===== src/rtl/accumulate_if.sv =====
// Handshake bundle for the frame accumulator: producer-side input beats and
// consumer-side result beats, plus the busy status.
interface accumulate_if #(
  parameter int unsigned W = 16,
  parameter int unsigned G = 4
);
  logic             in_valid;
  logic             in_ready;
  logic [W-1:0]     in_data;
  logic             out_valid;
  logic             out_ready;
  logic [W+G-1:0]   out_data;
  logic             out_ovf;
  logic             busy;

  // Environment side: drives products in and takes results out.
  modport master (
    output in_valid,
    output in_data,
    output out_ready,
    input  in_ready,
    input  out_valid,
    input  out_data,
    input  out_ovf,
    input  busy
  );

  // Accumulator side.
  modport slave (
    input  in_valid,
    input  in_data,
    input  out_ready,
    output in_ready,
    output out_valid,
    output out_data,
    output out_ovf,
    output busy
  );
endinterface


===== src/rtl/accumulate.sv =====
// Frame accumulator: sums N signed products per frame with saturation into
// W+G bits and presents each frame sum through a valid/ready result port.
module accumulate #(
  parameter int unsigned W = 16,
  parameter int unsigned G = 4,
  parameter int unsigned N = 8
) (
  input logic         clk,
  input logic         rst_n,
  accumulate_if.slave bus
);

  localparam int unsigned OW = W + G;
  localparam int unsigned CW = (N > 1) ? $clog2(N) : 1;

  localparam logic [0:0] StAcc  = 1'b0;
  localparam logic [0:0] StHold = 1'b1;

  localparam logic [CW-1:0] CntLast = CW'(N - 1);
  localparam logic [CW-1:0] CntOne  = CW'(1);
  localparam logic [OW-1:0] SatMax  = {1'b0, {(OW-1){1'b1}}};
  localparam logic [OW-1:0] SatMin  = {1'b1, {(OW-1){1'b0}}};

  logic [0:0]    state_q, state_d;
  logic [CW-1:0] cnt_q, cnt_d;
  logic [OW-1:0] acc_q, acc_d;
  logic          ovf_q, ovf_d;
  logic [OW-1:0] res_q, res_d;
  logic          res_ovf_q, res_ovf_d;

  logic          out_valid;
  logic          in_ready;
  logic          accept;
  logic          xfer;
  logic          first;
  logic          last;

  logic [OW:0]   data_ext;
  logic [OW:0]   base_ext;
  logic [OW:0]   sum;
  logic          sat;
  logic [OW-1:0] sum_sat;
  logic          ovf_acc;

  // Handshake decode
  assign out_valid = (state_q == StHold);
  // A held result frees the input only when the consumer takes it this cycle.
  assign in_ready  = !out_valid || bus.out_ready;
  assign accept    = bus.in_valid && in_ready;
  assign xfer      = out_valid && bus.out_ready;
  assign first     = (cnt_q == '0);
  assign last      = (cnt_q == CntLast);

  // Datapath: one guard bit above the output width detects overflow.
  always_comb begin
    data_ext = {{(G + 1){bus.in_data[W-1]}}, bus.in_data};
    // First beat of a frame starts from zero rather than the stale sum.
    base_ext = first ? '0 : {acc_q[OW-1], acc_q};
    sum      = base_ext + data_ext;
    sat      = sum[OW] ^ sum[OW-1];
    if (sat) begin
      sum_sat = sum[OW] ? SatMin : SatMax;
    end else begin
      sum_sat = sum[OW-1:0];
    end
    ovf_acc = sat | (!first & ovf_q);
  end

  // Next-state logic
  always_comb begin
    state_d   = state_q;
    cnt_d     = cnt_q;
    acc_d     = acc_q;
    ovf_d     = ovf_q;
    res_d     = res_q;
    res_ovf_d = res_ovf_q;

    if (xfer) begin
      state_d = StAcc;
    end

    if (accept) begin
      if (last) begin
        // Frame-ending beat wins over the transfer so N=1 can stream.
        res_d     = sum_sat;
        res_ovf_d = ovf_acc;
        cnt_d     = '0;
        state_d   = StHold;
      end else begin
        acc_d = sum_sat;
        ovf_d = ovf_acc;
        cnt_d = cnt_q + CntOne;
      end
    end
  end

  // State registers, synchronous active-low reset
  always_ff @(posedge clk) begin
    if (!rst_n) begin
      state_q   <= StAcc;
      cnt_q     <= '0;
      acc_q     <= '0;
      ovf_q     <= 1'b0;
      res_q     <= '0;
      res_ovf_q <= 1'b0;
    end else begin
      state_q   <= state_d;
      cnt_q     <= cnt_d;
      acc_q     <= acc_d;
      ovf_q     <= ovf_d;
      res_q     <= res_d;
      res_ovf_q <= res_ovf_d;
    end
  end

  // Outputs
  assign bus.in_ready  = in_ready;
  assign bus.out_valid = out_valid;
  assign bus.out_data  = res_q;
  assign bus.out_ovf   = res_ovf_q;
  assign bus.busy      = (cnt_q != '0);

endmodule

===== src/flat_wrapper.sv =====
// flat-port wrapper written by rule: the top's interface ports become plain ports
module accumulate_flat 
#(
  parameter int unsigned W = 16,
  parameter int unsigned G = 4,
  parameter int unsigned N = 8
)
  (clk, rst_n, bus_in_valid, bus_in_data, bus_out_ready, bus_in_ready, bus_out_valid, bus_out_data, bus_out_ovf, bus_busy);
  accumulate_if #(.W(W), .G(G)) bus_i ();
  input logic clk;
  input logic rst_n;
  input wire logic [$bits(bus_i.in_valid)-1:0] bus_in_valid;
  input wire logic [$bits(bus_i.in_data)-1:0] bus_in_data;
  input wire logic [$bits(bus_i.out_ready)-1:0] bus_out_ready;
  output wire logic [$bits(bus_i.in_ready)-1:0] bus_in_ready;
  output wire logic [$bits(bus_i.out_valid)-1:0] bus_out_valid;
  output wire logic [$bits(bus_i.out_data)-1:0] bus_out_data;
  output wire logic [$bits(bus_i.out_ovf)-1:0] bus_out_ovf;
  output wire logic [$bits(bus_i.busy)-1:0] bus_busy;
  assign bus_i.in_valid = bus_in_valid;
  assign bus_i.in_data = bus_in_data;
  assign bus_i.out_ready = bus_out_ready;
  assign bus_in_ready = bus_i.in_ready;
  assign bus_out_valid = bus_i.out_valid;
  assign bus_out_data = bus_i.out_data;
  assign bus_out_ovf = bus_i.out_ovf;
  assign bus_busy = bus_i.busy;
  accumulate #(.W(W), .G(G), .N(N)) u_core (.clk(clk), .rst_n(rst_n), .bus(bus_i));
endmodule

===== config.mk =====
export PLATFORM = ihp-sg13g2
export DESIGN_NAME = accumulate_flat
export DESIGN_NICKNAME = d
export VERILOG_FILES = /design/src/rtl/accumulate_if.sv /design/src/rtl/accumulate.sv /design/src/flat_wrapper.sv
export SDC_FILE = /design/constraint.sdc
export NUM_CORES = 1
export LEC_CHECK = 0
export ABC_CLOCK_PERIOD_IN_PS = 2400
export BUFFER_PORTS_ARGS = -buffer_cell sg13g2_buf_4
export CAP_MARGIN = 5
export CORE_MARGIN = 30
export CORE_UTILIZATION = 60
export DETAILED_ROUTE_END_ITERATION = 8
export PLACE_DENSITY_LB_ADDON = 0.12
export SLEW_MARGIN = 5
export SYNTH_ARGS = -nofsm -noshare
export SYNTH_HDL_FRONTEND = slang
export SYNTH_SLANG_ARGS = --single-unit

===== constraint.sdc =====
create_clock -name clk -period 2.4 [get_ports clk]
set_input_delay 0 -clock clk [delete_from_list [all_inputs] [get_ports clk]]
set_output_delay 0 -clock clk [all_outputs]
set_load 0.05 [all_outputs]

---- Yosys cells after proc, flatten, opt, wreduce, memory -nomap -nowiden ----
Index checks and enable logic that the tools add are counted.
storage, ports and cells
  register bits after elaboration ......... 46
  input bits .............................. 20
  output and inout bits ................... 24
  word-level logic and storage cells ...... 29
cells by class
  add/subtract/negate cells ............... 2
  equal/unequal tests ..................... 1
  multiplexer cells ....................... 7
  bitwise operators ....................... 4
  reduce and logical (&&, ||, !) cells .... 9
operator list
  kind                 count
  $mux 20              2
  $add 21x21->21       1
  $mux 21              1
  $reduce_and 2->1     2
  $add 3x1->3 const B  1
  $eq 3x3->1 const B   1
  $logic_not 3->1      1
  $mux 1               3
  $mux 3               1
  $reduce_bool 3->1    1
  $logic_and 1x1->1    2
  $logic_not 1->1      2
  $and 1x1->1          1
  $logic_or 1x1->1     1
  $not 1->1            1
  $or 1x1->1           1
  $xor 1x1->1          1

---- Longest topological paths before layout ----
Gate-level depths: netlist of the first run.
  word-level depth ........................ 5
  gate-level depth with buffers ........... 14
  gate-level depth less buffers ........... 11

---- Least setup slack after synthesis of the first run ----
Ideal clock, no wire load.
  path kind ............................... register -> register
  start point ............................. register u_core.cnt_q[0]
  end point ............................... register u_core.acc_q[18]
  setup time .............................. 139 ps
  arrival ................................. 1793 ps
  required time ........................... 2261 ps
  path slack .............................. 467 ps
  cell stages (with the launch flop) ...... 15
  buffers on the path ..................... 3
  period minus slack after synthesis ...... 1933 ps
  cells stage by stage .................... dfrbpq_1 buf_8 nor3_2 buf_8 inv_8 a221oi_1 and2_1 nand4_1 a21o_1 buf_4 a221oi_1 o21ai_1 o21ai_1 mux2_1 a221oi_1
on the way
  word-level cells in the longest chain between the ends .. 5
ends and longest elaborated chain
  item                                           RTL line                            RTL
  start, declared                                accumulate.sv:25                    logic [CW-1:0] cnt_q, cnt_d;
  start signal, assigned                         accumulate.sv:108                   cnt_q <= cnt_d;
  $logic_not 3->1                                accumulate.sv:51                    assign first = (cnt_q == '0);
  $mux 21                                        accumulate.sv:58                    base_ext = first ? '0 : {acc_q[OW-1], acc_q};
  $add 21x21->21                                 accumulate.sv:59                    sum = base_ext + data_ext;
  $mux 20 / $xor 1x1->1 (equally long branches)  accumulate.sv:62, accumulate.sv:60
  $mux 20                                        accumulate.sv:61                    if (sat) begin
  end signal, assigned                           accumulate.sv:102                   acc_q <= '0;
  end signal, assigned                           accumulate.sv:109                   acc_q <= acc_d;
  end, declared                                  accumulate.sv:26                    logic [OW-1:0] acc_q, acc_d;
Parallel ways exist; a longest one is shown, timed or not.
A chain may end at the register's enable or synchronous reset.

---- Worst setup path in the final report of the first run ----
  start point ............................. register u_core.cnt_q[0]
  end point ............................... register u_core.acc_q[4]
The elaborated chain is that of the path after synthesis.

==> results of run 1 <==
power by group through the flow:
stage                     Clock [uW]  Combinational (uW)  Sequential [uW]
after floorplan                    0                 282             1100
after global placement             0                 347             1120
after detailed placement           0                 354             1120
after CTS                        318                 357             1100
after global routing             340                 401             1110
final                            307                 367             1110
synth_stat cells:
library cell,n
o21ai_1,70
nand3_1,13
or2_1,5
tiehi,1
a221oi_1,17
inv_8,1
buf_1,36
xor2_1,9
a21oi_2,1
buf_4,2
nand3b_1,1
buf_2,2
nor3_2,1
nor2_2,1
nor2b_2,1
nor2_1,33
or4_1,2
nand2b_1,6
nor2b_1,8
nand2_1,40
or3_1,2
a21oi_1,71
mux2_1,3
buf_8,2
nor3_1,5
xnor2_1,24
and3_1,2
a22oi_1,8
and2_1,12
and4_1,1
a21o_1,8
nor4_1,4
inv_1,21
nand4_1,2
dfrbpq_1,46
layout make-up:
class	count	share of cell area [%]
clock buffers	9	1.806
clock inverters	2	0.1505
inverters	22	1.831
multi-input cells	350	47.69
flip-flops and latches	46	31.16
tie cells	46	4.616
repair buffers	84	12.74
kinds of logic after synthesis:
kind of cell | count (synthesis) | synth area share [%]
compound gates | 175 | 27.89
simple gates | 139 | 19.15
buf+inv | 64 | 7.875
flops | 46 | 36.36
xor+xnor | 33 | 7.729
mux | 3 | 0.8783
other cells | 1 | 0.1171
metal layers:
| metal | global-route usage [%] | vias to the layer above | share of wire (%) |
|---|---|---|---|
| Metal3 | 10.83 | 117 | 44 |
| Metal2 | 17.58 | 1594 | 52 |
| Metal5 | 0 | - | 0 |
| Metal4 | 0.1034 | 0 | 4.0 |
| Metal1 | - | 1786 | - |
through the flow:
step,total power (uW),hold slack [ns],cell area [um2],util [%]
3_3_place_gp,1464,0.2663,7062,70.94
4_1_cts,1780,0.03327,7203,72.37
5_1_grt,1849,0.03442,7232,72.66
2_1_floorplan,1384,0.1993,6525,-
6_report,1780,0.03316,7232,72.66
3_5_place_dp,1473,0.2702,7062,70.94
path summary, 6_finish.rpt:
kind,endpoint,slack (ns),cells after the start
worst max-delay path,u_core.acc_q[4],0.17,13
worst min-delay path,u_core.bus.out_valid,0.03,3
worst max register to register,u_core.acc_q[4],0.17,13
worst min register to register,u_core.bus.out_data[16],0.34,2
registers in the layout, summed over array words and instances (netlist names):
name	cells
u_core.bus.out_ovf	1
u_core.cnt_q	3
u_core.ovf_q	1
u_core.acc_q	20
u_core.bus.out_data	20
u_core.bus.out_valid	1
tightest hold or removal path: cells and delay by family:
kind,cells,cell delay (ns)
simple gates,1,0.09
buf+inv,1,0.06
compound gates,1,0.07
==> metrics.cfg, run 1 <==
[synth]
synth_top_cell_area_share_pct = 36.36
ys_ff_latch = 46
syn_area_per_cell_um2 = 13.44
synthesis.instances = 461
syn_area_um2 = 6198
synth_top_area_cell = dfrbpq_1
ys_top_cells_by_area = dfrbpq_1 36%, a21oi_1 10%, o21ai_1 10%, xnor2_1 5.6%, nand2_1 4.7%
synth.yosys.seq_area_share_pct = 36.36
yosysWarnings = 1
synth_cell_types = 35

[timing]
hold_viol_final = 0
fmax_mhz = 448.8
fin_ws_ns = 0.1720
final_max_slew_viol_count = 0
setup_tns_ns = 0
tightest_slew_ns = 0.3995
grt_setup_unrepaired = no
fin_skew_ns = 0.007292
fanout_violations = 0
timing.final.crit_share_pct = 92.84
period_minus_slack_ns = 2.228
setup_viol = 0
maxSlewHeadroom_pct = 84.07

[die]
placeableCoreArea_um2 = 9954
num_rows = 26
taps = 0
io_pins = 44
die_w_um = 161.6
dieArea_um2 = 26130
start_util_pct = 62.27
die_h_um = 161.6

[outcome]
status = complete, no violations

[power_and_ir_drop]
pwr-share-seq_pct = 62.1
leakage_uw = 0.1986
clock_power_share_pct = 17.2
sw_frac_of_total_pct = 23.83
internal_power_uw = 1356
p_sw_uw = 424.1
worst_ir_drop_vdd_uv = 2739
p_per_area_nw_per_um2 = 246.1
comb_power_share_pct = 20.6

[critical_path]
path_cells = nor3_2, inv_8, buf_1, o21ai_1, a21oi_1, nand4_1, a221oi_1, a21oi_1, a21oi_2, buf_1, buf_1, a21oi_1, a21oi_1
cp_num_buf_inv = 4
cpPeakStageDelay_ns = 0.25
cp_max_fo = 7
endpoint_kind = register
crit_start = u_core.cnt_q[0]
worst_path_max_delay_cell = dfrbpq_1
critPathKind = register to register
arrival_ns = 2.33
crit_top_cell = a21oi_1
r2r-start = u_core.cnt_q[0]
critPathRequiredTime_ns = 2.50
start_kind = register
critical_path.top_delay_family = compound AO/OA/AOI/OAI gates

[global_route]
grt_pass1_wl_um = 21180
grt.total_usage_pct = 6.938
grt_max_degree = 9
antenna_found_initial = 0
gr-total-overflow = 0
grt_pass1_vias = 3397

[drt]
dr.pass1.iters = 4
viasPerCell = 6.256
remaining_drc_errors = 0
wl_metal4_um = 539
routed-wl-metal3_um = 5892
vias = 3497
post_drt_wl_per_cell_um = 23.88
totalWireLength_um = 13350
antenna_left = 0
drt-metal2-wl_um = 6918
drtIter0Drc = 314

[place]
gp_congestion = 0.5007
detailed_place_hpwl_um = 10720
port_buffers = 43
post-place-ws_ns = 0.1755
dp.cells = 544

[clock_network]
insertion_delay_ns = 0.23
clk_pin_slew_worst_paths_ns = 0.05
clock_sinks = 46
h-tree-depth = 3
cts_setup_buffers = 0
post_cts_resized = 0
cts_tree = built
ctsHoldBuffers = 0
clockRootBuffer = buf_4
clockBufferDepth = 2
numCtsBuffers = 9

[cells_and_area]
layout_common_cells = 71 x a21oi_1, 70 x o21ai_1, 52 x buf_4
ff_latch_area_um2 = 2253
final_common_cell = a21oi_1
fin_nets = 579
area_delta_synth_final_pct = 16.69
drive_gt1_share_pct = 10.20
fin_cells = 559
multiInputGateArea_um2 = 3449
diodes = 0
fill_cells = 535

[min_path]
worstHoldStart = bus_out_ready
hp-class = input port to register

[job]
cap_violations = 0

Note: power is estimated with default switching activity, not from simulation.
==> inputs of run 2 (changes only) <==
CORE_UTILIZATION = 61   (was 60)
CTS_BUF_LIST = sg13g2_buf_8   (was not set)
SLEW_MARGIN = 10   (was 5)
==> metrics.cfg, run 2 (same netlist as run 1, synthesis figures left out) <==
[place]
post_dp_cell_area_um2 = 7054
detailed_place_hpwl_um = 10730
port_buffers = 43
gp_congestion = 0.4988

[power_and_ir_drop]
leakage_uw = 0.2042
worst_ir_drop_vdd_uv = 5532
p_per_area_nw_per_um2 = 266.3

[cells_and_area]
fin_nets = 575
finalInstanceArea_um2 = 7305
drive_gt1_share_pct = 10.45
final_common_cell = a21oi_1
area_delta_synth_final_pct = 17.86
final_util_pct = 74.09
layout_common_cells = 71 x a21oi_1, 70 x o21ai_1, 46 x dfrbpq_1, 46 x tiehi, 43 x buf_4
diodes = 0

[timing]
fanout_violations = 0
setup_viol = 0
period_minus_slack_ns = 2.226
fmax_mhz = 449.2
setup_tns_ns = 0
tightest_slew_ns = 0.3507
timing.final.crit_share_pct = 92.76
fin_skew_ns = 0.004815
maxSlewHeadroom_pct = 86.02
grt_setup_unrepaired = no
hold_viol_final = 0
final_max_slew_viol_count = 0

[clock_network]
clk_pin_slew_worst_paths_ns = 0.03
insertion_delay_ns = 0.17
cts_tree = built
cts_setup_buffers = 0
clockRootBuffer = buf_8
clock_sinks = 46
clockBufferDepth = 2
h-tree-depth = 3
numCtsBuffers = 9

[die]
dieArea_um2 = 25860
start_util_pct = 62.86
die_w_um = 160.8
taps = 0
num_rows = 26
die_h_um = 160.8
placeableCoreArea_um2 = 9859
io_pins = 44

[drt]
drt-metal2-wl_um = 6664
totalWireLength_um = 13560
post_drt_wl_per_cell_um = 24.43
viasPerCell = 6.479
dr.pass1.iters = 5
vias = 3596
wl_metal4_um = 937
routed-wl-metal3_um = 5954
drtIter0Drc = 347
antenna_left = 0
remaining_drc_errors = 0

[min_path]
hold_end = u_core.bus.out_valid
worstHoldPathCells = 3
hp-class = input port to register
worstHoldStart = bus_out_ready

[critical_path]
r2r.worst_path.cells = 12
reg2reg_slack_ns = 0.17
r2r-start = u_core.cnt_q[0]
cp_max_fo = 6
start_kind = register
arrival_ns = 2.27
worst_path_max_delay_cell = nand4_1
crit_start = u_core.cnt_q[0]
endpoint_kind = register
critPathKind = register to register
reg2reg_to = u_core.acc_q[0]
critPathRequiredTime_ns = 2.44
cpPeakStageDelay_ns = 0.25
path_cells = nor3_2, buf_1, o21ai_1, o21ai_1, nand4_1, a221oi_1, a21oi_1, a21oi_2, buf_1, buf_1, a21oi_1, a21oi_1

[job]
cap_violations = 0

[global_route]
grt_pass1_wl_um = 21440
gr-total-overflow = 0
antenna_found_initial = 0
grt.total_usage_pct = 7.055
grt_pass1_vias = 3391
grt_max_degree = 9

[outcome]
status = complete, no violations

run 2: final cells by class:
type / count / area, um2
Clock inverter: 2 / 10.89
Multi-Input combinational cell: 350 / 3460
Tie cell: 46 / 333.8
Sequential cell: 46 / 2253
Clock buffer: 9 / 212.3
Timing Repair Buffer: 80 / 901.8
Fill cell: 465 / 2555
Inverter: 22 / 132.5
run 2: what timing repair did:
item / 4_1_cts / 5_1_grt
hold buffers: 0 / 1
endpoints found under the setup margin: 0 / 6
endpoints found under the hold margin: 0 / 2
gates resized for setup: 0 / 1
run 2: report_power, final:
part | switching, uW | internal (uW)
sequential | 29.8 | 1080
clock | 187 | 278
combinational | 230 | 140
total | 447 | 1500
run 2: worst max-delay path, delay by kind of cell, from the launching register on:
family | cells | cell delay (ns)
buffers and inverters | 3 | 0.56
AND/OR/NAND/NOR | 2 | 0.45
AO/OA/AOI/OAI | 7 | 0.87
flip-flops | 1 | 0.23
run 2: how the worst max path moves through the flow:
stage / endpoint
3_3_place_gp: u_core.acc_q[2]
3_5_place_dp: u_core.acc_q[0]
4_1_cts: u_core.acc_q[0]
5_1_grt: u_core.acc_q[0]
6_report: u_core.acc_q[0]
2_1_floorplan: u_core.acc_q[18]
run 2: metrics by stage:
step / hold WS [ns] / setup slack [ns] / instances / total power, uW
floorplan: 0.1993 / 0.4674 / 506 / 1384
global placement: 0.1747 / 0.2700 / 543 / 1463
detailed placement: 0.1845 / 0.1917 / 543 / 1475
CTS: 0.0002230 / 0.1707 / 554 / 1943
global route: 0.09933 / 0.05091 / 555 / 2013
finish: 0.08424 / 0.1739 / 555 / 1945
run 2: routing by layer:
| metal | vias up | track usage [%] | part of all wire (%) |
|---|---|---|---|
| Metal1 | 1791 | - | - |
| Metal4 | 2 | 0.2076 | 6.9 |
| Metal5 | - | 0 | 0.015 |
| Metal2 | 1603 | 17.92 | 49 |
| Metal3 | 200 | 10.89 | 44 |
